`src/rtl/pc_sequencer.sv`:
```
// Next-PC controller for the fetch stage: owns the architectural PC
// (word index), selects sequential / hold / branch / JALR / trap targets,
// issues fetch requests and produces a one-cycle flush after each redirect.
module pc_sequencer #(
  parameter logic [31:0] RESET_PC = 32'h0000_0000,
  parameter logic [31:0] TRAP_PC  = 32'h0000_0040
) (
  input  logic        clk,
  input  logic        rst_n,
  input  logic        stall,
  input  logic        br_taken,
  input  logic [31:0] br_target,
  input  logic        jalr_valid,
  input  logic [31:0] jalr_target,
  input  logic        trap_req,
  input  logic [31:0] ex_pc,
  input  logic        imem_ready,
  output logic [31:0] pc_out,
  output logic        imem_req,
  output logic        flush,
  output logic [31:0] epc,
  output logic        misalign
);

  typedef enum logic [1:0] {
    BOOT  = 2'd0,
    RUN   = 2'd1,
    FLUSH = 2'd2
  } state_t;

  state_t      state, state_n;
  logic [31:0] pc_n;
  logic [31:0] epc_n;
  logic        flush_n;
  logic        misalign_n;
  logic        jalr_mis;

  // A JALR whose byte target is not word aligned is handled as a trap.
  assign jalr_mis = jalr_valid && (jalr_target[1:0] != 2'b00);

  // Fetch request depends combinationally only on stall.
  assign imem_req = (state == RUN) && !stall;

  // Next-state, next-PC and pulse selection by fixed event priority.
  always_comb begin
    state_n    = state;
    pc_n       = pc_out;
    epc_n      = epc;
    flush_n    = 1'b0;
    misalign_n = 1'b0;
    unique case (state)
      BOOT: begin
        state_n = RUN;
      end
      RUN, FLUSH: begin
        state_n = RUN;
        // Trap-class events are honoured in both RUN and FLUSH; the other
        // redirects and sequential advance only in RUN, since during FLUSH
        // those inputs come from killed instructions.
        if (trap_req || jalr_mis) begin
          pc_n       = TRAP_PC;
          epc_n      = ex_pc;
          misalign_n = jalr_mis;
          flush_n    = 1'b1;
          state_n    = FLUSH;
        end else if (state == RUN) begin
          if (jalr_valid) begin
            pc_n    = {2'b00, jalr_target[31:2]};
            flush_n = 1'b1;
            state_n = FLUSH;
          end else if (br_taken) begin
            pc_n    = br_target;
            flush_n = 1'b1;
            state_n = FLUSH;
          end else if (!stall && imem_ready) begin
            pc_n = pc_out + 32'd1;
          end
        end
      end
      default: begin
        state_n = BOOT;
      end
    endcase
  end

  // Architectural PC, trap PC, pulses and state register.
  always_ff @(posedge clk or negedge rst_n) begin
    if (!rst_n) begin
      state    <= BOOT;
      pc_out   <= RESET_PC;
      epc      <= '0;
      flush    <= 1'b0;
      misalign <= 1'b0;
    end else begin
      state    <= state_n;
      pc_out   <= pc_n;
      epc      <= epc_n;
      flush    <= flush_n;
      misalign <= misalign_n;
    end
  end

endmodule

```
`config.mk`:
```
export PLATFORM = ihp-sg13g2
export DESIGN_NAME = pc_sequencer
export DESIGN_NICKNAME = d
export VERILOG_FILES = /design/src/rtl/pc_sequencer.sv
export SDC_FILE = /design/constraint.sdc
export NUM_CORES = 1
export LEC_CHECK = 0
export BUFFER_PORTS_ARGS = -buffer_cell sg13g2_buf_2
export CAP_MARGIN = 25
export CORE_MARGIN = 20
export CORE_UTILIZATION = 55
export CTS_CLUSTER_DIAMETER = 120
export CTS_CLUSTER_SIZE = 7
export DETAILED_ROUTE_END_ITERATION = 6
export PLACE_DENSITY = 0.85
export SYNTH_ARGS = -nofsm -noshare
export SYNTH_HDL_FRONTEND = slang
export SYNTH_SLANG_ARGS = --single-unit
export TNS_END_PERCENT = 30
```
`constraint.sdc`:
```
create_clock -name clk -period 2.95 [get_ports clk]
set_input_delay 0.1475 -clock clk [delete_from_list [all_inputs] [get_ports clk]]
set_output_delay 0.1475 -clock clk [all_outputs]
set_load 0.1 [all_outputs]
```
# == Word-level counts from Yosys, hierarchy flattened ==
# Index checks and enable logic that the tools add are counted.
# word_totals
input_bits,103
wordCells,37
regBits,68
output_inout_bits,67
# classes
reduce_logical,12
n_mux,17
n_addsub,1
n_eq_ne,2
# ops
cell,n
2-to-1 mux 32 bit,5
"adder 32 x 1 -> 32 bit, second input constant",1
2-to-1 mux 2 bit,4
2-to-1 mux 1 bit,7
one-hot mux 2 bit (2 select lines),1
nonzero test 2 bit,2
nonzero test 4 bit,1
logical AND 1 bit,3
AND reduction 3 bit,1
"equality test 2 x 1 -> 1 bit, second input constant",1
"equality test 2 bit, second input constant",1
zero test 2 bit,1
AND reduction 2 bit,1
OR reduction 2 bit,1
zero test 1 bit,1
logical OR 1 bit,1

# == Logic depth before layout (Yosys ltp) ==
# Gate-level depths: netlist of the first run.
# logic_depth
word_depth,7
depth_mapped,10
ltp_nobuf,5

# == Worst setup path after synthesis of the first run ==
# Ideal clock, no wire load.
# synth_path
path_kind,reg2reg
from,register pc_out[8]
to,register pc_out[23]
arrival_ps,1566
n_path_buf,2
synth_period_minus_slack_ps,1690
required_ps,2826
path_stages_with_launch,8
slack_ps,1260
setup_time_ps,124
path_cell_list,dfrbpq_1 -> buf_8 -> nand4_1 -> buf_4 -> nor4_2 -> nand4_1 -> and3_1 -> or4_1
# synth_via
elab_chain_cells,6
# synth_rtl
item,line_no,text
from (decl),18,"output logic [31:0] pc_out,"
from (signal assigned),96,pc_out <= pc_n;
adder 32 x 1 -> 32 bit,76,pc_n = pc_out + 32'd1;
2-to-1 mux 32 bit,75,end else if (!stall && imem_ready) begin
2-to-1 mux 32 bit,71,end else if (br_taken) begin
2-to-1 mux 32 bit,67,if (jalr_valid) begin
2-to-1 mux 32 bit,66,end else if (state == RUN) begin
2-to-1 mux 32 bit,60,if (trap_req || jalr_mis) begin
# No other way between the ends. The select of a mux whose other input is x is not followed.
# A chain may end at the register's enable or synchronous reset.

# == Final worst setup path of the first run ==
# layout_path
from,register pc_out[8]
to,register pc_out[24]
# The elaborated chain is that of the path after synthesis.

==> reports/results.ini, run 1 <==
[layout]
drive_gt1_share_pct=28.40
mostFrequentLayoutCells=169 x buf_2, 67 x dfrbpq_1, 42 x o21ai_1
final_common_cell=buf_2
fin_cells=683
n_antenna_cell=0
postLayoutCoreUtil_pct=73.75
areaGrowthSynthToFinish_pct=30.30
finalNetCount=775

[critical_path]
required_ns=3.16
cp_top_family=simple AND/OR/NAND/NOR gates
cpMaxStageDelayCell=nor3_1
critical_path.max_fanout=8
worstSetupPathType=flip-flop to flip-flop
cp_slowest_stage_delay_ns=0.59
crit_path_end_kind=flip-flop
worst-path-buf-inv=0
cp-start-kind=flip-flop
crit_top_cell=nand4_1
critPathArrivalTime_ns=2.12
cp_cell_sequence=nand4_1 > nor3_1 > nand4_1 > mux2_1 > nand3_1

[sta]
max_freq_mhz=524.2
rsz0062_at_grt=false
setup_violations=0
hold_ws_ns=0.01516
period_minus_slack_ns=1.908
fin_skew_ns=0.006548
setup_tns_ns=0
worstMarginPinSlew_ns=0.5823
hold_viol=0
slew_viol_final=0
maxSlewHeadroom_pct=76.78
setup_ws_ns=1.042
period_share_pct=64.67
drv_fanout=1

[power_and_ir_drop]
peakVddDrop_v=0.01012
p_leak_nw=291.9
powerDensity_nw_per_um2=549.2
combinationalPowerShare_pct=48.1
pwr-share-seq_pct=38.6
switching_share_pct=46.27
intPower_mw=2.855
clockPowerShare_pct=13.3
power_switching_mw=2.458

[die]
chipWidth_um=156.2
core_um2=13120
initial_core_util_pct=56.60
taps=0
die_h_um=156.2
io_pins=170
die_area_um2=24390
fp-row-count=30

[clock_network]
cts_tree=done
clkTransAtPathRegs_ns=0.03
cts_buffer_depth=2
cts.sinks=67
insertion_delay_ns=0.34
numCtsBuffers=17
htree_num_levels=4
cts_root_buffer=buf_4

[place]
routabilityCongestion=0.5865
port_buffers=169
dp.cells=628
place_hpwl_mm=16.30
pre_cts_slack_ns=1.108

[logic_synthesis]
synth_nets=560
syn_area_um2=7425
synth_area_per_cell_um2=16.25
synth_cell_types=34
seq_area_frac_synth_pct=44.21
ys_ff_latch=67
ys_warn_count=1
syn_inst=457

[grt]
grt.total_usage_pct=10.94
use_metal2_pct=26.40
grt_pass1_vias=4153
grt_max_degree=17
grt_use_metal4_pct=0.05714
grt_pass1_wl_mm=29.53
metal3_usage_pct=18.25
antenna_found_initial=0
grt-busiest-layer=Metal2
grt_overflow_total=0

[routing]
drc=0
firstDrtPassIters=5
metal2_length_mm=10.61
metal3_wirelength_mm=10.33
vias_per_cell=6.411
wl_metal4_um=694
wl_per_cell_um=31.71
detail-route-antenna-nets=0
dr_total_vias=4379
drt_wl_total_mm=21.66
drt_first_iter_violations=284

[outcome]
status=finished, violations left
violations=fanout limit

[flow_run]
max_cap_violations=0

[min_path]
holdCritPathClass=input pin to flip-flop

==> worst register-to-register path, delay by kind of cell, from the launching register on <==
family           cells  stage delay (ns)
flip-flops           1             0.26
multiplexers         1             0.19
AND/OR/NAND/NOR      4             1.34
==> power groups by stage <==
stage               logic [mW]  clock network, mW  registers (mW)
CTS                       2.52              0.699            2.03
floorplan                0.730                  0            3.33
global placement          2.48                  0            2.02
detailed placement        2.51                  0            2.04
finish                    2.56              0.708            2.05
global route              2.65              0.748            2.08
==> Yosys cell counts <==
library cell,count,area (µm²)
or2_1,4,36.29
inv_1,18,97.98
nand2_1,30,217.7
nand2b_1,23,208.7
nor2b_1,4,36.29
a22oi_1,17,184.4
nor3_2,1,16.33
nor4_2,3,65.32
and3_1,6,76.20
nand3_1,18,163.3
nor2_2,2,21.77
nand4_1,27,293.9
nand3b_1,2,25.40
buf_4,4,58.06
and4_1,4,58.06
and2_1,18,163.3
nor3_1,15,136.1
inv_2,1,7.258
a221oi_1,5,72.58
buf_8,7,165.1
nor4_1,6,65.32
buf_1,12,87.09
a21o_1,10,127.0
xnor2_1,4,58.06
a21oi_1,26,235.9
buf_2,14,127.0
dfrbpq_1,67,3282
or3_1,1,12.70
nand2_2,1,10.89
xor2_1,2,29.03
o21ai_1,42,381.0
mux2_1,39,707.6
nor2_1,21,152.4
or4_1,3,43.55
==> metrics by stage <==
stage	power [mW]	cell area, µm²
floorplan	4.059	7425
global placement	4.503	8803
detailed placement	4.550	8803
CTS	5.250	9315
global route	5.483	9674
finish	5.313	9674
==> worst paths after layout <==
kind | start | to | cells after the start | slack (ns)
min reg2reg | state[0]$_DFF_PN0_ | state[0]$_DFF_PN0_ | 1 | 0.31
max reg2reg | pc_out[8]$_DFFE_PN0P_ | pc_out[24]$_DFFE_PN0P_ | 5 | 1.04
max | pc_out[8]$_DFFE_PN0P_ | pc_out[24]$_DFFE_PN0P_ | 5 | 1.04
min in group asynchronous | rst_n | pc_out[8]$_DFFE_PN0P_ | 1 | 0.03
max in group asynchronous | rst_n | pc_out[31]$_DFFE_PN0P_ | 4 | 2.15
min | ex_pc[3] | epc[3]$_DFFE_PN0P_ | 2 | 0.02
==> repair_timing <==
action,CTS,global route
hold buffers,3,22
setup buffers,0,0
resized for setup,0,0
hold endpoints to repair,3,22
==> layout make-up <==
cell class / instances / area [µm²]
multi-input combinational: 334 / 3600
fill: 570 / 3444
sequential: 67 / 3282
timing repair buffer: 233 / 2224
clock buffer: 17 / 391.9
inverter: 19 / 105.2
clock inverter: 13 / 70.76
==> metal layers <==
layer / part of all wire [%] / up-vias
Metal4: 3.2 / 2
Metal5: 0.11 / -
Metal3: 48 / 154
Metal2: 49 / 2089
Metal1: - / 2134
==> registers in the layout (all words and copies together) (netlist names) <==
| register | count |
|---|---|
| state | 1 |
| flush | 1 |
| misalign | 1 |
| pc_out | 32 |
| epc | 32 |
==> cell families after synthesis <==
kind of cell,Yosys count,share of synthesized area [%]
xor+xnor,6,1.173
mux,39,9.532
buf+inv,56,7.308
compound gates,100,13.48
flops,67,44.21
simple gates,189,24.29
Note: power is estimated with default switching activity, not from simulation.
==> inputs of run 2 (changes only) <==
- ABC_AREA: default -> 1
- CORE_UTILIZATION: 55 -> 50
- PLACE_DENSITY: 0.85 -> 0.8
- clock period: 2.95 -> 1.9 ns (I/O delays scaled with it)
==> run 2 against run 1 <==
Effect of this change:
- the run ends with fanout limit, setup timing unresolved
- synthesized cell count shrank 7.0%
- sequential cell count is the same
- global-route usage grew 0.80 points
- via count shrank 1.7%
- setup slack lost 1.6 ns
- final cell count grew 7.0%
- clock power grew 55%
- utilization grew 3.8 points
- combinational power grew 74%
- register-to-register slack lost 1.6 ns
- routed wire length shrank 4.8%
- largest cell class is now flip-flops and latches
- largest power group unchanged
==> reports/results.ini, run 2 <==
[critical_path]
r2r-end=pc_out[31]$_DFFE_PN0P_
required_ns=2.11
cpMaxStageDelayCell=dfrbpq_2
r2r_start=pc_out[1]$_DFFE_PN0P_
cp-start-kind=flip-flop
r2r_slack_ns=-0.56
critical_path.max_fanout=3
worstSetupPathType=flip-flop to flip-flop
crit_top_cell=nor3_2
worst-path-buf-inv=2
path_depth=19
crit_end=pc_out[31]$_DFFE_PN0P_
crit_path_end_kind=flip-flop
crit_start=pc_out[1]$_DFFE_PN0P_
r2r_cells=19
critPathArrivalTime_ns=2.67
cp_slowest_stage_delay_ns=0.19
cp_cell_sequence=nand3_1 > nor3_2 > buf_1 > nand4_1 > buf_2 > nor3_2 > nand4_1 > nor3_2 > nand4_1 > nor3_2 > nand4_1 > nor3_2 > nand3_1 > nor2_2 > nand2_1 > nand2_1 > nand3_1 > nand2_1 > nand2_1
cp_top_family=simple AND/OR/NAND/NOR gates

[layout]
nFillCells=533
seqCellArea_um2=3291
mostFrequentLayoutCells=175 x buf_2, 80 x buf_1, 64 x o21ai_1
areaGrowthSynthToFinish_pct=47.14
drive_gt1_share_pct=28.45
reg_top3=epc: 32 flops, pc_out: 32 flops
n_antenna_cell=0
final_common_cell=buf_2
multiInputGateArea_um2=2899
finalNetCount=823
fin_cells=731
postLayoutCoreUtil_pct=77.59
design_area_um2=9798

[min_path]
holdCritPathClass=input pin to flip-flop

[routing]
dr_total_vias=4305
firstDrtPassIters=4
metal3_wirelength_mm=7.335
detail-route-antenna-nets=0
route.top_layer_used=Metal5
drt_first_iter_violations=354
wl_metal4_mm=1.299
drc=0
wl_per_cell_um=28.20
metal2_length_mm=11.96
drt_wl_total_mm=20.62
vias_per_cell=5.889

[power_and_ir_drop]
peakVddDrop_v=0.009613
report.power.total_mw=8.745
powerDensity_nw_per_um2=892.6
p_leak_nw=257.1

[sta]
rsz0062_at_grt=true
period_minus_slack_ns=2.458
maxSlewHeadroom_pct=89.83
hold_viol=0
period_share_pct=129.4
drv_fanout=1
max_freq_mhz=406.8
hold_ws_ns=0.008998
fin_skew_ns=0.008246
setup_violations=15
setup_ws_ns=-0.5581
slew_viol_final=0
worstMarginPinSlew_ns=0.2549
setup_tns_ns=-5.432

[logic_synthesis]
synthTopCellsByArea=dfrbpq_1 49%, mux2_1 8.7%, o21ai_1 8.7%
seq_area_frac_synth_pct=49.29
synthTopCellsByCount=67 x dfrbpq_1, 64 x o21ai_1, 63 x nand2_1
syn_inst=425
synth_cell_types=21
synth_nets=528
synth_top_area_share_pct=49.29
ys_warn_count=1
synthFlopType=dfrbpq_1
yosysMostFrequentCell=dfrbpq_1
ys_ff_latch=67
syn_area_um2=6659
synth_top_area_cell=dfrbpq_1
synth_area_per_cell_um2=15.67

[outcome]
status=finished, violations left
violations=fanout limit, setup timing

[clock_network]
numCtsBuffers=17
htree_num_levels=4
clkTransAtPathRegs_ns=0.03
cts.sinks=67
cts_buffer_depth=2
insertion_delay_ns=0.33
cts_tree=done
cts_root_buffer=buf_4

[grt]
grt_overflow_total=0
grt_pass1_vias=4294
grt_max_degree=17
grt.total_usage_pct=11.75
antenna_found_initial=0
grt_pass1_wl_mm=31.34

[place]
place_hpwl_mm=14.84
port_buffers=169
dp.cells=638
dpl_cell_area_um2=8459
routabilityCongestion=0.5466
pre_cts_slack_ns=-0.3506

[die]
initial_core_util_pct=52.73
die_h_um=155.4
fp-row-count=29
die_area_um2=24150
chipWidth_um=155.4
core_um2=12630
io_pins=170
taps=0

[flow_run]
max_cap_violations=0

==> run 2: cell types whose count changed after synthesis, moves of 7 or more <==
| cell | delta |
|---|---|
| and2_1 | -15 |
| buf_2 | -14 |
| inv_1 | +31 |
| mux2_1 | -7 |
| nand2_1 | +33 |
| nand2b_1 | -14 |
| nand4_1 | -22 |
| nor3_1 | -13 |
| o21ai_1 | +22 |
==> run 2: cell type report <==
class                      instances  area share (%)
sequential                        67           33.59
clock inverter                    13          0.7222
timing repair buffer             298           29.37
multi-input combinational        287           29.59
clock buffer                      17           4.000
inverter                          49           2.722
==> run 2: layer usage <==
layer / track usage [%] / vias up
Metal2: 34.22 / 1996
Metal3: 14.64 / 226
Metal5: 0 / -
Metal4: 0.6699 / 2
Metal1: - / 2081
==> run 2: worst min-delay path, cell delays in order <==
cell and delay, ns:
buf_2 0.06, a22oi_1 0.08, o21ai_1 0.06
==> run 2: kinds of logic (layout without fill, tap and decap cells) <==
logic type / count (synthesis) / after routing / share of synthesized area (%)
simple gates: 133 / 133 / 16.57
compound gates: 111 / 111 / 15.64
buf+inv: 71 / 377 / 7.385
flops: 67 / 67 / 49.29
mux: 32 / 32 / 8.720
xor+xnor: 11 / 11 / 2.398
==> run 2: worst min-delay path by stage <==
stage | startpoint | end | slack, ns | depth (start not counted)
4_1_cts | rst_n | pc_out[20]$_DFFE_PN0P_ | 0.0005 | 1
3_5_place_dp | ex_pc[19] | epc[19]$_DFFE_PN0P_ | 0.29 | 2
5_1_grt | jalr_target[11] | pc_out[9]$_DFFE_PN0P_ | 0.007 | 3
2_1_floorplan | rst_n | epc[0]$_DFFE_PN0P_ | 0.19 | 0
6_report | jalr_target[24] | pc_out[22]$_DFFE_PN0P_ | 0.009 | 3
3_3_place_gp | ex_pc[20] | epc[20]$_DFFE_PN0P_ | 0.29 | 2
==> run 2: timing repair <==
item / 4_1_cts / 5_1_grt
hold endpoints to repair: 40 / 6
hold buffers: 40 / 2
setup buffers: 44 / 3
pin swaps: 2 / 6
resized for setup: 7 / 4
setup endpoints to repair: 11 / 22
==> run 2: power by group <==
part / total (mW) / switching, mW / internal [mW]
clock network: 1.10 / 0.443 / 0.654
logic: 4.45 / 3.33 / 1.12
registers: 3.20 / 0.321 / 2.87
total: 8.75 / 4.09 / 4.65
==> inputs of run 3 (changes only) <==
==> constraint.sdc (replaced) <==
create_clock -name clk -period 1.9 [get_ports clk]
set_input_delay 0.475 -clock clk [delete_from_list [all_inputs] [get_ports clk]]
set_output_delay 0.475 -clock clk [all_outputs]
set_load 0.1 [all_outputs]
==> run 3 against run 2 <==
Effect of this change:
- the run still ends with fanout limit, setup timing unresolved
- register-to-register slack about the same
- total power decreased by 0.98%
- count of clock-buffer cells in the layout unchanged
- utilization decreased by 4.8 points
- maximum frequency increased by 0.21%
- first-iteration DRC count decreased by 21%
- sequential cell count unchanged
==> reports/results.ini, run 3 (synthesized netlist as in run 2, its figures left out) <==
[outcome]
status=finished, violations left
violations=fanout limit, setup timing

[critical_path]
worstSetupPathType=flip-flop to flip-flop
cp-start-kind=flip-flop
cp_slowest_stage_delay_ns=0.18
required_ns=2.11
critical_path.max_fanout=3
crit_start=pc_out[2]$_DFFE_PN0P_
crit_end=pc_out[29]$_DFFE_PN0P_
critPathArrivalTime_ns=2.66
r2r_start=pc_out[2]$_DFFE_PN0P_
cp_cell_sequence=nand3_1 > nor3_2 > buf_1 > nand4_1 > buf_2 > nor3_2 > nand4_1 > nor3_2 > nand4_1 > buf_2 > nor3_2 > nand4_1 > nor3_2 > nand3_1 > buf_2 > nand2_2 > nand3_1 > nand2_1 > nand2_1 > nand2_1 > nand2_1
r2r_cells=21
crit_top_cell=nor3_2
crit_path_end_kind=flip-flop
cpMaxStageDelayCell=dfrbpq_2
r2r-end=pc_out[29]$_DFFE_PN0P_
r2r_slack_ns=-0.55

[sta]
hold_ws_ns=0.3133
hold_viol=0
maxSlewHeadroom_pct=90.62
rsz0062_at_grt=true
period_share_pct=129.1
setup_violations=17
worstMarginPinSlew_ns=0.2352
max_freq_mhz=407.7
slew_viol_final=0
drv_fanout=1
fin_skew_ns=0.006690
setup_ws_ns=-0.5531
period_minus_slack_ns=2.453

[routing]
metal3_wirelength_mm=7.203
wl_metal4_um=765
firstDrtPassIters=4
drt_first_iter_violations=278
drc=0
wl_per_cell_um=27.22
detail-route-antenna-nets=0
metal2_length_mm=10.98
drt_wl_total_mm=18.95
dr_total_vias=3964
route.top_layer_used=Metal4
vias_per_cell=5.695

[flow_run]
max_cap_violations=0

[place]
dp.cells=642
place_hpwl_mm=14.75
routabilityCongestion=0.5460
pre_cts_slack_ns=-0.3450
port_buffers=169

[grt]
grt_overflow_total=0
grt_pass1_wl_mm=28.62
grt_max_degree=17
grt_pass1_vias=4012
grt.total_usage_pct=10.68
antenna_found_initial=0

[layout]
n_antenna_cell=0
nFillCells=612
reg_top3=epc: 32 flops, pc_out: 32 flops
drive_gt1_share_pct=31.47
areaGrowthSynthToFinish_pct=38.07
fin_cells=696
mostFrequentLayoutCells=179 x buf_2, 83 x buf_1, 64 x o21ai_1
final_common_cell=buf_2
finalNetCount=788
postLayoutCoreUtil_pct=72.80

[min_path]
min_from=pc_out[18]$_DFFE_PN0P_
holdCritPathClass=flip-flop to flip-flop

[clock_network]
htree_num_levels=4
cts.sinks=67
cts_hold_buf=0
clkTransAtPathRegs_ns=0.04
insertion_delay_ns=0.33
cts_root_buffer=buf_4
cts_tree=done
numCtsBuffers=17
cts_buffer_depth=2

[die]
io_pins=170
taps=0
core_um2=12630
fp-row-count=29
die_area_um2=24150
die_h_um=155.4
chipWidth_um=155.4
initial_core_util_pct=52.73

[power_and_ir_drop]
report.power.total_mw=8.660
peakVddDrop_v=0.01258
powerDensity_nw_per_um2=942.0
p_leak_nw=275.1

run 3: changes by cell type in the layout (fill, tap and decap cells not counted):
cell	change
buf_1	+3
buf_2	+4
dlygate4sd3_1	-42
inv_1	-1
inv_2	+1
nand2_1	-6
nand2_2	+6
run 3: critical path, delay by kind of cell, from the launching register on:
kind,cells,cell delay (ns)
and+or+nand+nor,17,1.68
buffers and inverters,4,0.44
DFF,1,0.18
run 3: area by class of cell:
class                           instances  area (µm²)  area share, %
Multi-Input combinational cell        287        2921          31.77
Clock inverter                         13       70.76         0.7697
Sequential cell                        67        3291          35.80
Clock buffer                           17       391.9          4.263
Timing Repair Buffer                  263        2250          24.47
Inverter                               49       268.5          2.921
run 3: report_power, final:
| part | switching (mW) | total (mW) | internal (mW) |
|---|---|---|---|
| Combinational | 3.31 | 4.41 | 1.10 |
| Clock | 0.414 | 1.07 | 0.653 |
| Sequential | 0.306 | 3.18 | 2.87 |
| Total | 4.03 | 8.66 | 4.63 |
run 3: per-stage QoR:
stage                     area (µm²)  TNS, ns
after floorplan                 6668   -17.88
after global placement          8506   -1.792
after detailed placement        8506   -2.608
after CTS                       9215   -3.401
after global routing            9194   -8.343
final                           9194   -6.285
run 3: what timing repair did:
| item | in CTS | in global routing |
|---|---|---|
| endpoints found under the setup margin | 11 | 22 |
| pin swaps | 2 | 9 |
| endpoints found under the hold margin | 0 | 0 |
| setup buffers | 31 | 6 |
| gates resized for setup | 8 | 10 |
run 3: how the worst min path moves through the flow:
stage	slack [ns]	cells after the start	end
2_1_floorplan	0.28	1	state[0]$_DFF_PN0_
3_3_place_gp	0.30	2	pc_out[13]$_DFFE_PN0P_
3_5_place_dp	0.30	2	pc_out[18]$_DFFE_PN0P_
4_1_cts	0.31	2	pc_out[13]$_DFFE_PN0P_
5_1_grt	0.31	2	epc[12]$_DFFE_PN0P_
6_report	0.31	2	pc_out[18]$_DFFE_PN0P_
run 3: routing by layer:
layer   track usage (%)  vias up
Metal1                -     2013
Metal2            30.09     1828
Metal3            14.50      123
Metal4          0.09569        0
Metal5                0        -
